--- config.mk ---
export PLATFORM = asap7
export DESIGN_NAME = seg7_reader
export DESIGN_NICKNAME = d
export VERILOG_FILES = /design/src/rtl/seg7_reader.sv
export SDC_FILE = /design/constraint.sdc
export NUM_CORES = 1
export LEC_CHECK = 0
export ABC_AREA = 1
export BUFFER_PORTS_ARGS = -buffer_cell BUFx2_ASAP7_75t_R
export CAP_MARGIN = 30
export CORE_MARGIN = 1
export CORE_UTILIZATION = 30
export CORNER = WC
export DETAILED_ROUTE_END_ITERATION = 8
export PLACE_DENSITY_LB_ADDON = 0.15
export SETUP_SLACK_MARGIN = 5.0
export SLEW_MARGIN = 20
export SYNTH_ARGS = -nofsm -noshare
export SYNTH_HDL_FRONTEND = slang
export SYNTH_SLANG_ARGS = --single-unit
--- constraint.sdc ---
# times in ps, capacitances in fF
create_clock -name CLOCK_50 -period 1145 [get_ports CLOCK_50]
set_input_delay 114.5 -clock CLOCK_50 [delete_from_list [all_inputs] [get_ports CLOCK_50]]
set_output_delay 114.5 -clock CLOCK_50 [all_outputs]
set_load 1 [all_outputs]
--- src/rtl/seg7_reader.sv ---
// Recovers a decimal digit from an asynchronous 7-segment bus: it synchronises the bus,
// debounces it, then classifies each stable pattern as digit 0-9, blank or illegal.
module seg7_reader #(
  parameter int unsigned STABLE_CYCLES = 4,
  parameter int unsigned CNT_W         = 8
) (
  input  logic             CLOCK_50,
  input  logic             RESET_N,
  input  logic [6:0]       segIn,
  output logic [3:0]       digit,
  output logic             digitValid,
  output logic             blank,
  output logic             errorFlag,
  output logic             newDigit,
  output logic [CNT_W-1:0] acceptCount
);

  localparam int unsigned SC_W     = 4;
  localparam logic [SC_W-1:0] STABLE_N = SC_W'(STABLE_CYCLES);

  typedef enum logic {
    SETTLE = 1'b0,
    LOCKED = 1'b1
  } state_t;

  state_t          state, state_nxt;
  logic [6:0]      s1, s2;
  logic [6:0]      cand, cand_nxt;
  logic [SC_W-1:0] cnt, cnt_nxt;
  logic [6:0]      accepted_pattern;
  logic            accept_c;
  logic            changed_c;
  logic [3:0]      dec_c;
  logic            is_digit_c;
  logic            is_blank_c;

  function automatic logic [3:0] decode(input logic [6:0] p);
    logic [3:0] d;
    case (p)
      7'h3F:   d = 4'd0;
      7'h06:   d = 4'd1;
      7'h5B:   d = 4'd2;
      7'h4F:   d = 4'd3;
      7'h66:   d = 4'd4;
      7'h6D:   d = 4'd5;
      7'h7D:   d = 4'd6;
      7'h07:   d = 4'd7;
      7'h7F:   d = 4'd8;
      7'h6F:   d = 4'd9;
      default: d = 4'hF;
    endcase
    return d;
  endfunction

  // Two-flop synchroniser; nothing else looks at segIn.
  always_ff @(posedge CLOCK_50 or negedge RESET_N) begin
    if (!RESET_N) begin
      s1 <= 7'd0;
      s2 <= 7'd0;
    end else begin
      s1 <= segIn;
      s2 <= s1;
    end
  end

  always_ff @(posedge CLOCK_50 or negedge RESET_N) begin
    if (!RESET_N) begin
      state <= LOCKED;
      cand  <= 7'd0;
      cnt   <= STABLE_N;
    end else begin
      state <= state_nxt;
      cand  <= cand_nxt;
      cnt   <= cnt_nxt;
    end
  end

  // Any change in s2 restarts the count, so the accept edge is the one that reaches STABLE_N.
  always_comb begin
    cand_nxt  = cand;
    cnt_nxt   = cnt;
    state_nxt = state;
    accept_c  = 1'b0;
    if (s2 != cand) begin
      cand_nxt = s2;
      cnt_nxt  = SC_W'(1);
    end else if (state == SETTLE) begin
      cnt_nxt = cnt + SC_W'(1);
    end
    if (cnt_nxt == STABLE_N) begin
      state_nxt = LOCKED;
      accept_c  = (state == SETTLE) || (s2 != cand);
    end else begin
      state_nxt = SETTLE;
    end
  end

  always_comb begin
    dec_c      = decode(cand_nxt);
    is_digit_c = (dec_c != 4'hF);
    is_blank_c = (cand_nxt == 7'd0);
    changed_c  = accept_c && (cand_nxt != accepted_pattern);
  end

  // Classification outputs only move on an accept edge, so short glitches never reach them.
  always_ff @(posedge CLOCK_50 or negedge RESET_N) begin
    if (!RESET_N) begin
      digit            <= 4'hF;
      digitValid       <= 1'b0;
      blank            <= 1'b1;
      errorFlag        <= 1'b0;
      newDigit         <= 1'b0;
      acceptCount      <= CNT_W'(0);
      accepted_pattern <= 7'd0;
    end else begin
      newDigit <= changed_c;
      if (accept_c) begin
        digit      <= dec_c;
        digitValid <= is_digit_c;
        blank      <= is_blank_c;
        errorFlag  <= !is_digit_c && !is_blank_c;
      end
      if (changed_c) begin
        accepted_pattern <= cand_nxt;
        acceptCount      <= acceptCount + CNT_W'(1);
      end
    end
  end

endmodule

==> impl_summary.log, run 1 <==
[metrics] type of element launching the critical path: register
[metrics] Worst R2R Path Depth: 8
[metrics] Post-CTS Repair Setup Buffers: 0
[metrics] Final ANT Viol Nets: 0
[metrics] Avg Vias per Cell: 5.344
[metrics] Max-Slew Margin vs Limit: 0.3678
[metrics] y dimension of the die: roughly 14 um
[metrics] worst ir drop on vdd: ~400 uV
[metrics] die width: between 10 and 15 um
[metrics] number of nets in the finished design: 337
[metrics] cell leakage power: between 400 and 500 nW
[metrics] routed via count: 2207
[metrics] routed wire length: around 600 um
[metrics] cells after synthesis: between 200 and 300
[metrics] sequential fraction of the synthesis area: 0.4631
[metrics] Min-Delay Path Class: input pin to register
[metrics] worst hold slack after final layout: 19.42 ps
[metrics] number of synthesized register bits: 49
[metrics] count of cells resized by post-cts repair: 0
[metrics] IO Pins: 25
[metrics] max-cap violation count: 0
[metrics] endpoint of the worst register-to-register path: acceptCount[1]$_DFFE_PN0P_
[metrics] required time of the worst setup path: 1206 ps
[metrics] hold depth: 1
[metrics] leading area contributor after synthesis: DFFASRHQNx1_ASAP7_75t_R
[metrics] number of global-route vias before repair: 2091
[metrics] antenna diode count: 0
[metrics] final setup violation count: 0
[metrics] GRT Overall Usage: 0.04390
[metrics] dpl hpwl: about 470 um
[metrics] final setup TNS: 0 ps
[metrics] count of placed standard cells including taps: 405
[metrics] data arrival time of the critical path: 688 ps
[metrics] number of warning messages in the yosys log: 1
[metrics] clock tree skew after final layout: 8.043 ps
[metrics] Layout Area Growth over Synthesis: 14.58%
[metrics] Period Utilization, post-route: 0.5478
[metrics] average wire per standard cell: around 1.5 um
[metrics] Avg Cell Area, Syn: 0.1549 um2
[metrics] wire length of the first global-routing pass: between 1 and 1.5 mm
[metrics] master cell of the clock root buffer: BUFx4_ASAP7_75t_R
[metrics] library cells used by synthesis: 28
[metrics] min-delay src: segIn[2]
[metrics] top cells by area in the synthesized netlist: DFFASRHQNx1_ASAP7_75t_R 46%, NOR2x1_ASAP7_75t_R 5.9%, INVx1_ASAP7_75t_R 5.2%
[metrics] DIE AREA: 183.9 um2
[metrics] DR WL M3: between 200 and 300 um
[metrics] outcome: complete, no violations
[metrics] initial cell density of the core: 0.3075
[metrics] number of port buffers: 24
[metrics] Std-Cell Rows: 42
[metrics] pin count of the biggest net entering global routing: 30
[metrics] routed length on M2: 281 um
[metrics] reg2reg setup slack: about 520 ps
[metrics] GR Overflow Total: 0
[metrics] Core Box Area: approximately 130 um2
[metrics] weighted congestion at the end of routability-driven global placement: 0.5279
[metrics] clock latency on the worst-skew pair: slightly below 90 ps
[metrics] Worst Hold Endpoint: s1[2]$_DFF_PN0_
[metrics] Bufs on Longest Clock Path: 2
[metrics] number of CTS-inserted buffers: 5
[metrics] power density over cell area: 1238 nW/um2
[metrics] Iter 0 DRT Violations: 69
[metrics] fraction of final layout cells sized beyond drive strength 1: 0.2249
[metrics] netlist area before placement: 40.11 um2
[metrics] pre-CTS WS: 519.5 ps
[metrics] setup repair after global routing missed its margin: false
[metrics] Num Clock Sinks: 49
[metrics] Crit Path Max Fanout: 13
[metrics] DR DRC count: 0
[metrics] fmax: roughly 1600 MHz
[metrics] final hold vios: 0
[metrics] start-to-end type of the worst setup path: register to register
[metrics] post-layout min period: between 600 and 700 ps
[metrics] number of hold buffers added after cts: 0
[metrics] proportion of netlist area held by the largest area contributor: 0.4631
[metrics] number of detailed-routing iterations run before antenna repair: 3
[metrics] Setup WS post-layout: 517.8 ps
[metrics] post-layout util: 0.3523
[metrics] CTS tree: done
[metrics] crit end category: register
[metrics] launch point of the worst reg-to-reg path: s2[5]$_DFF_PN0_
[metrics] number of H-tree branching levels: 2
[metrics] clock-pin slew on the worst setup and hold paths: 46 ps
[metrics] M4 routed WL: between 20 and 30 um
[metrics] filler cell count: between 600 and 700
[metrics] actual slew at the worst max-slew pin: 202.3 ps
[metrics] fin. max-slew vios: 0
[metrics] post-route non-filler standard cell count: 413
## metrics by stage
stage / power [mW] / instance area, um2
after floorplan: 0.03482 / 42.21
after global placement: 0.03585 / 44.92
after detailed placement: 0.03586 / 44.92
after CTS: 0.05792 / 45.96
after global routing: 0.05957 / 45.96
final: 0.05689 / 45.96
## cells in the final DEF, fill, tap and decap left out
master / instances
NAND3x1_ASAP7_75t_R: 4
NOR3x1_ASAP7_75t_R: 7
XOR2x2_ASAP7_75t_R: 10
NAND2x1_ASAP7_75t_R: 17
OAI21x1_ASAP7_75t_R: 12
OA21x2_ASAP7_75t_R: 3
TIEHIx1_ASAP7_75t_R: 49
XNOR2x2_ASAP7_75t_R: 12
NAND3x2_ASAP7_75t_R: 2
AND4x1_ASAP7_75t_R: 3
AND2x2_ASAP7_75t_R: 4
XOR2x1_ASAP7_75t_R: 3
CKINVDCx6p67_ASAP7_75t_R: 1
OR4x1_ASAP7_75t_R: 1
INVx5_ASAP7_75t_R: 1
INVx2_ASAP7_75t_R: 1
NOR3x2_ASAP7_75t_R: 2
AOI21x1_ASAP7_75t_R: 13
NAND2x2_ASAP7_75t_R: 3
NOR2x2_ASAP7_75t_R: 4
BUFx3_ASAP7_75t_R: 1
AO21x1_ASAP7_75t_R: 8
AND3x1_ASAP7_75t_R: 13
INVx3_ASAP7_75t_R: 1
DFFASRHQNx1_ASAP7_75t_R: 49
NOR2x1_ASAP7_75t_R: 27
BUFx2_ASAP7_75t_R: 24
BUFx4_ASAP7_75t_R: 5
INVx1_ASAP7_75t_R: 48
OR3x1_ASAP7_75t_R: 1
## report_power, final
group	leakage (nW)	internal (mW)	total (mW)	switching, mW
clock network	13.4	0.00770	0.0220	0.0143
registers	104	0.0265	0.0278	0.00113
logic	315	0.00263	0.00716	0.00421
## registers in the layout, summed over array words and instances (netlist names)
signal,count
acceptCount,8
accepted_pattern,7
blank,1
cand,7
cnt,4
digit,4
digitValid,1
errorFlag,1
newDigit,1
s1,7
s2,7
state,1
## cells by family after synthesis
kind of cell    count (synthesis)  synth area share
compound gates                 36           0.09778
xor+xnor                       25            0.1011
buf+inv                        60           0.09306
flops                          49            0.4631
other cells                     1          0.001091
simple gates                   88            0.2439
## worst max-delay path by stage
| stage | startpoint | slack [ps] | endpoint | cells after the start |
|---|---|---|---|---|
| 2_1_floorplan | cnt[0]$_DFF_PN0_ | 675 | acceptCount[0]$_DFFE_PN0P_ | 10 |
| 3_3_place_gp | s2[5]$_DFF_PN0_ | 528 | acceptCount[0]$_DFFE_PN0P_ | 7 |
| 3_5_place_dp | s2[5]$_DFF_PN0_ | 520 | acceptCount[0]$_DFFE_PN0P_ | 7 |
| 4_1_cts | s2[5]$_DFF_PN0_ | 512 | acceptCount[0]$_DFFE_PN0P_ | 7 |
| 5_1_grt | s2[5]$_DFF_PN0_ | 488 | acceptCount[1]$_DFFE_PN0P_ | 8 |
| 6_report | s2[5]$_DFF_PN0_ | 518 | acceptCount[1]$_DFFE_PN0P_ | 8 |
## cells in the mapped netlist
| cell type | number |
|---|---|
| BUFx4f_ASAP7_75t_R | 1 |
| NOR3x1_ASAP7_75t_R | 7 |
| NOR2x2_ASAP7_75t_R | 4 |
| AND2x2_ASAP7_75t_R | 4 |
| OAI21x1_ASAP7_75t_R | 12 |
| OA21x2_ASAP7_75t_R | 3 |
| NAND3x1_ASAP7_75t_R | 4 |
| OR4x1_ASAP7_75t_R | 1 |
| AOI21x1_ASAP7_75t_R | 13 |
| NOR3x2_ASAP7_75t_R | 2 |
| INVx1_ASAP7_75t_R | 48 |
| XNOR2x2_ASAP7_75t_R | 12 |
| AND3x1_ASAP7_75t_R | 13 |
| AND4x1_ASAP7_75t_R | 3 |
| BUFx3_ASAP7_75t_R | 2 |
| INVx2_ASAP7_75t_R | 1 |
| BUFx12f_ASAP7_75t_R | 1 |
| XOR2x1_ASAP7_75t_R | 3 |
| NAND3x2_ASAP7_75t_R | 2 |
| NAND2x2_ASAP7_75t_R | 3 |
| AO21x1_ASAP7_75t_R | 8 |
| XOR2x2_ASAP7_75t_R | 10 |
| NAND2x1_ASAP7_75t_R | 17 |
| NOR2x1_ASAP7_75t_R | 27 |
| OR3x1_ASAP7_75t_R | 1 |
| TIEHIx1_ASAP7_75t_R | 1 |
| BUFx6f_ASAP7_75t_R | 7 |
| DFFASRHQNx1_ASAP7_75t_R | 49 |
## worst max-delay path: stages (launching register included)
cell	delay (ps)
DFFASRHQNx1_ASAP7_75t_R	149
XNOR2x2_ASAP7_75t_R	63
NAND2x1_ASAP7_75t_R	15
NOR2x1_ASAP7_75t_R	15
AND3x1_ASAP7_75t_R	85
INVx1_ASAP7_75t_R	113
NAND2x2_ASAP7_75t_R	101
NOR2x2_ASAP7_75t_R	37
NOR2x2_ASAP7_75t_R	18
## routing by layer
layer / global-route usage / vias to the layer above / part of all wire
M7: 0 / - / 0
M6: 0 / 0 / 0
M5: 0.01585 / 0 / 0.028
M4: 0.01604 / 17 / 0.048
M3: 0.07777 / 50 / 0.46
M2: 0.1074 / 1272 / 0.47
M1: - / 868 / -
## cell type report
class | count | area [um2] | share of cell area
Sequential cell | 49 | 18.57 | 0.4042
Multi-Input combinational cell | 149 | 17.76 | 0.3864
Tap cell | 84 | 2.449 | 0.05330
Inverter | 49 | 2.158 | 0.04695
Tie cell | 49 | 2.143 | 0.04664
Timing Repair Buffer | 25 | 1.837 | 0.03997
Clock inverter | 3 | 0.5249 | 0.01142
Clock buffer | 5 | 0.5103 | 0.01110
(Power assumes the default switching activity.)
==> inputs of run 2 (changes only) <==
Clock period 1145 ps to 630 ps, I/O delays scaled along.
==> run 2 against run 1 <==
Net effect: worst setup slack got worse by 420 ps; core utilization rose by 1.4 points; die area is the same; clock skew is 1.8 ps lower; flip-flop and latch count is the same; combinational power is 120% higher; clock-buffer cell count unchanged; routed wire length rose by 2.5%; non-clock buffer count grew 24; total power is 85% higher.
==> impl_summary.log, run 2 (same netlist as run 1, synthesis figures left out) <==
[metrics] start-to-end type of the worst setup path: register to register
[metrics] clock latency on the worst-skew pair: 88 ps
[metrics] Largest register FFs: 8
[metrics] Bufs on Longest Clock Path: 2
[metrics] wire length of the first global-routing pass: 1.045 mm
[metrics] endpoint of the worst register-to-register path: digit[1]$_DFFE_PN1P_
[metrics] count of cells resized by post-cts repair: 0
[metrics] final setup violation count: 0
[metrics] crit end category: register
[metrics] DIE AREA: 183.9 um2
[metrics] Final ANT Viol Nets: 0
[metrics] Period Utilization, post-route: 0.8409
[metrics] required time of the worst setup path: between 600 and 700 ps
[metrics] filler cell count: 640
[metrics] Setup crit start: s2[3]$_DFF_PN0_
[metrics] final hold vios: 0
[metrics] number of detailed-routing iterations run before antenna repair: 4
[metrics] clock tree skew after final layout: 6.257 ps
[metrics] number of hold buffers added after cts: 15
[metrics] cell leakage power: 458.7 nW
[metrics] master cell of the clock root buffer: BUFx4_ASAP7_75t_R
[metrics] IO Pins: 25
[metrics] antenna diode count: 0
[metrics] data arrival time of the critical path: 591 ps
[metrics] final setup TNS: 0 ps
[metrics] max-cap violation count: 0
[metrics] weighted congestion at the end of routability-driven global placement: roughly 0.51
[metrics] fraction of final layout cells sized beyond drive strength 1: 0.2776
[metrics] CTS tree: done
[metrics] Layout Area Growth over Synthesis: 19.01%
[metrics] GRT Overall Usage: 0.04515
[metrics] clock-pin slew on the worst setup and hold paths: 46 ps
[metrics] Core Box Area: 130.4 um2
[metrics] number of H-tree branching levels: 2
[metrics] number of nets in the finished design: 361
[metrics] Post-CTS Repair Setup Buffers: 0
[metrics] fin. max-slew vios: 0
[metrics] post-layout min period: 529.8 ps
[metrics] worst ir drop on vdd: between 600 and 700 uV
[metrics] actual slew at the worst max-slew pin: 178.1 ps
[metrics] commonest cells after routing, fill and taps aside: 49 x DFFASRHQNx1_ASAP7_75t_R, 49 x TIEHIx1_ASAP7_75t_R, 48 x INVx1_ASAP7_75t_R, 48 x BUFx2_ASAP7_75t_R, 27 x NOR2x1_ASAP7_75t_R
[metrics] Std-Cell Rows: 42
[metrics] routed via count: 2233
[metrics] y dimension of the die: 13.56 um
[metrics] routed wire length: 619 um
[metrics] Worst R2R Path Depth: 9
[metrics] Min-Delay Path Class: input pin to async pin
[metrics] DR DRC count: 0
[metrics] pin count of the biggest net entering global routing: 29
[metrics] Crit Path Max Fanout: 10
[metrics] number of CTS-inserted buffers: 5
[metrics] fmax: 1888 MHz
[metrics] Max-Slew Margin vs Limit: 0.4435
[metrics] area of combinational cells with multiple inputs: 17.76 um2
[metrics] Iter 0 DRT Violations: 29
[metrics] Setup WS post-layout: roughly 100 ps
[metrics] initial cell density of the core: 0.3075
[metrics] setup repair after global routing missed its margin: false
[metrics] launch point of the worst reg-to-reg path: s2[3]$_DFF_PN0_
[metrics] Num Clock Sinks: 49
[metrics] GR Overflow Total: 0
[metrics] number of port buffers: 24
[metrics] dpl hpwl: around 500 um
[metrics] number of global-route vias before repair: 2212
[metrics] power density over cell area: 2201 nW/um2
[metrics] outcome: complete, no violations
[metrics] average wire per standard cell: 1.416 um
[metrics] Avg Vias per Cell: between 5 and 6
[metrics] reg2reg setup slack: 100 ps
[metrics] die width: 13.56 um
[metrics] sequential cell area: 18.57 um2
[metrics] pre-CTS WS: 105.3 ps
[metrics] register with the most flip-flops: acceptCount
[metrics] type of element launching the critical path: register
==> run 2: layout make-up <==
type	instances	share of cell area
multi-input cells	149	0.3720
clock buffers	5	0.01069
flip-flops and latches	49	0.3891
well taps	84	0.05131
repair buffers	49	0.07575
clock inverters	3	0.01100
inverters	49	0.04520
tie cells	49	0.04490
==> run 2: how the worst max path moves through the flow <==
stage / end / depth (start not counted)
finish: digit[1]$_DFFE_PN1P_ / 9
detailed placement: digit[1]$_DFFE_PN1P_ / 9
CTS: digit[1]$_DFFE_PN1P_ / 9
global placement: digit[1]$_DFFE_PN1P_ / 9
global route: digit[1]$_DFFE_PN1P_ / 10
floorplan: acceptCount[0]$_DFFE_PN0P_ / 10
==> run 2: layer usage <==
metal	track usage	routed length (um)	vias to the layer above
M5	0.01608	18	0
M1	-	-	917
M4	0.01538	26	20
M3	0.08521	297	48
M2	0.1056	277	1248
M7	0	0	-
M6	0	0	0
==> run 2: power by group <==
| part | switching (mW) | leakage (nW) | internal (mW) |
|---|---|---|---|
| Sequential | 0.00111 | 104 | 0.0482 |
| Combinational | 0.00900 | 341 | 0.00610 |
| Clock | 0.0262 | 13.4 | 0.0140 |
==> run 2: stage by stage <==
stage	cells	instance area, um2	hold slack, ps	util	total power, mW
6_report	437	47.73	13.96	0.3660	0.1051
5_1_grt	437	47.73	13.66	0.3660	0.1094
4_1_cts	437	47.73	15.82	0.3660	0.1066
3_5_place_dp	414	45.61	67.79	0.3497	0.06536
3_3_place_gp	414	45.61	67.57	0.3497	0.06529
2_1_floorplan	307	42.21	20.16	-	0.06295
==> run 2: critical path, stage by stage, from the launching register on <==
cell and delay [ps]:
DFFASRHQNx1_ASAP7_75t_R 134, XOR2x1_ASAP7_75t_R 58, NOR2x1_ASAP7_75t_R 32, NAND2x2_ASAP7_75t_R 32, NOR2x2_ASAP7_75t_R 29, NAND2x1_ASAP7_75t_R 32, NOR3x2_ASAP7_75t_R 46, BUFx2_ASAP7_75t_R 74
NAND2x1_ASAP7_75t_R 28, OA21x2_ASAP7_75t_R 34
==> inputs of run 3 (changes only) <==
Clock period 630 ps to 440 ps, I/O delays scaled along.
==> run 3 against run 2 <==
Net effect: cell count rose by 10%; design area grew 9.7%; critical endpoint is now errorFlag$_DFFE_PN0P_; core utilization is 3.6 points higher; hold slack worse by 12 ps; via count increased by 9.4%; clock-buffer cell count unchanged; critical path depth grew 1; non-clock buffer count up 44; sequential power increased by 43%; total power increased by 48%; the run now ends with negative setup slack unresolved; largest cell class unchanged; highest routed layer unchanged; first-iteration DRC count up 76%.
==> impl_summary.log, run 3 (same netlist as run 1, synthesis figures left out) <==
[metrics] post-layout min period: 443.1 ps
[metrics] share of total power in sequential cells: 0.455
[metrics] IO Pins: 25
[metrics] cell type group with the largest total delay on the critical path: simple AND/OR/NAND/NOR gates
[metrics] Core Box Area: 130.4 um2
[metrics] GRT Overall Usage: 0.04959
[metrics] pre-CTS WS: -16.69 ps
[metrics] sequential cell area: approximately 19 um2
[metrics] pin count of the biggest net entering global routing: 22
[metrics] fin. max-slew vios: 0
[metrics] actual slew at the worst max-slew pin: ~120 ps
[metrics] violations in the final reports: negative setup slack
[metrics] power density over cell area: 2965 nW/um2
[metrics] Avg Vias per Cell: 5.079
[metrics] number of nets in the finished design: 405
[metrics] cell-by-cell trace of the critical path: INVx1, NAND2x1, NOR2x1, XOR2x2, INVx2, NAND2x2, NOR3x2, BUFx6f, OAI21x1, AO21x1
[metrics] required time of the worst setup path: just over 500 ps
[metrics] number of H-tree branching levels: 2
[metrics] power dissipated by switching net loads: 0.05416 mW
[metrics] cell leakage power: 582.1 nW
[metrics] number of detailed-routing iterations run before antenna repair: 3
[metrics] clock latency on the worst-skew pair: 88 ps
[metrics] type of element launching the critical path: register
[metrics] filler cell count: approximately 670
[metrics] DR DRC count: 0
[metrics] Setup WS post-layout: -3.110 ps
[metrics] worst ir drop on vdd: 1028 uV
[metrics] most common cell after layout, fill and taps aside: BUFx2_ASAP7_75t_R
[metrics] design internal power: between 0.1 and 0.15 mW
[metrics] setup repair after global routing missed its margin: true
[metrics] Std-Cell Rows: 42
[metrics] slowest cell delay on critical path: 95 ps
[metrics] antenna diode count: 0
[metrics] final setup violation count: 11
[metrics] outcome: finished, violations left
[metrics] worst hold slack after final layout: approximately 2.3 ps
[metrics] GR Overflow Total: 0
[metrics] commonest cells after routing, fill and taps aside: 71 x BUFx2_ASAP7_75t_R, 49 x DFFASRHQNx1_ASAP7_75t_R, 49 x TIEHIx1_ASAP7_75t_R, 42 x INVx1_ASAP7_75t_R, 21 x NOR2x1_ASAP7_75t_R
[metrics] crit end category: register
[metrics] register with the most flip-flops: acceptCount
[metrics] number of buffer and inverter instances along the worst setup path: 3
[metrics] number of port buffers: 24
[metrics] Final ANT Viol Nets: 0
[metrics] CTS tree: done
[metrics] Layout Area Growth over Synthesis: 30.57%
[metrics] routed via count: 2443
[metrics] average wire per standard cell: roughly 1.4 um
[metrics] clock tree skew after final layout: roughly 6.4 ps
[metrics] DIE AREA: 183.9 um2
[metrics] area of combinational cells with multiple inputs: approximately 18 um2
[metrics] routed wire length: 665 um
[metrics] number of global-route vias before repair: 2411
[metrics] switching power share of the total: 0.3487
[metrics] CP max-delay cell: DFFASRHQNx1_ASAP7_75t_R
[metrics] clock share of power: 0.376
[metrics] fmax: roughly 2300 MHz
[metrics] Max-Slew Margin vs Limit: 0.6281
[metrics] max-cap violation count: 0
[metrics] wire length of the first global-routing pass: between 1 and 1.5 mm
[metrics] dpl hpwl: 509 um
[metrics] start-to-end type of the worst setup path: register to register
[metrics] number of CTS-inserted buffers: 5
[metrics] Num Clock Sinks: 49
[metrics] Min-Delay Path Class: input pin to async pin
[metrics] weighted congestion at the end of routability-driven global placement: approximately 0.50
[metrics] data arrival time of the critical path: 506 ps
[metrics] Iter 0 DRT Violations: slightly above 50
[metrics] final hold vios: 0
[metrics] fraction of final layout cells sized beyond drive strength 1: 0.4005
[metrics] master cell of the clock root buffer: BUFx4_ASAP7_75t_R
[metrics] final setup TNS: -18.35 ps
[metrics] Period Utilization, post-route: 1.007
[metrics] Largest register FFs: 8
[metrics] part of the total power dissipated in combinational logic: 0.169
[metrics] Crit Path Max Fanout: 7
[metrics] Bufs on Longest Clock Path: 2
[metrics] initial cell density of the core: 0.3075
[metrics] y dimension of the die: 13.56 um
[metrics] die width: 13.56 um
[metrics] clock-pin slew on the worst setup and hold paths: 47 ps
run 3: changes by cell type in the layout (fill, tap and decap cells not counted), moves of 2 or more:
cell and delta:
BUFx6f_ASAP7_75t_R +9, BUFx3_ASAP7_75t_R +12, NOR2x1_ASAP7_75t_R -6, NAND2x1_ASAP7_75t_R -4, INVx2_ASAP7_75t_R +6, INVx1_ASAP7_75t_R -6, BUFx2_ASAP7_75t_R +23, NOR2x2_ASAP7_75t_R +6
INVx6_ASAP7_75t_R +2, NAND2x2_ASAP7_75t_R +4
run 3: power by group through the flow:
stage          combinational [mW]  sequential, mW  clock (mW)
2_1_floorplan              0.0176          0.0724           0
3_3_place_gp               0.0223          0.0729           0
3_5_place_dp               0.0224          0.0729           0
4_1_cts                    0.0262          0.0707      0.0607
6_report                   0.0262          0.0707      0.0584
5_1_grt                    0.0279          0.0709      0.0630
run 3: metrics by stage:
step	area, um2	instances	total power, mW	util
6_report	52.37	481	0.1553	0.4015
5_1_grt	52.37	481	0.1618	0.4015
4_1_cts	51.85	477	0.1576	0.3975
3_5_place_dp	48.23	439	0.09537	0.3698
3_3_place_gp	48.23	439	0.09522	0.3698
2_1_floorplan	42.53	307	0.09006	-
run 3: tightest hold or removal path, cell delays in order:
cell               delay (ps)
BUFx2_ASAP7_75t_R          19
BUFx2_ASAP7_75t_R          31
BUFx3_ASAP7_75t_R          43
run 3: metal layers:
layer	GRT usage	share of wire	wire (um)	vias to the layer above
M7	0	0	0	-
M6	0	0	0	0
M5	0.01447	0.024	16	0
M4	0.02044	0.062	41	18
M3	0.09653	0.49	329	63
M2	0.1118	0.42	278	1358
M1	-	-	-	1004
run 3: area by class of cell:
class	count	share of cell area
inverters	49	0.04287
tie cells	49	0.04092
repair buffers	93	0.1462
clock buffers	5	0.009744
well taps	84	0.04677
clock inverters	3	0.006125
flip-flops and latches	49	0.3547
multi-input cells	149	0.3527
run 3: repair_timing:
item                                    in CTS  in global routing
setup buffers                                7                  4
gates cloned                                 0                  0
hold endpoints to repair                    25                  0
endpoints found under the setup margin      22                 23
hold buffers                                23                  0
pin swaps                                   22                  5
gates resized for setup                     14                  5
run 3: final timing paths:
check / startpoint / end / slack (ps) / cells after the start
hold reg to reg: s1[0]$_DFF_PN0_ / s2[0]$_DFF_PN0_ / 64 / 1
setup / recovery: cnt[0]$_DFF_PN0_ / errorFlag$_DFFE_PN0P_ / -3 / 10
setup reg to reg: cnt[0]$_DFF_PN0_ / errorFlag$_DFFE_PN0P_ / -3 / 10
hold / removal: RESET_N / s2[6]$_DFF_PN0_ / 2 / 3
max in group asynchronous: RESET_N / cand[6]$_DFF_PN0_ / 379 / 3
min in group CLOCK_50: segIn[5] / s1[5]$_DFF_PN0_ / 27 / 4
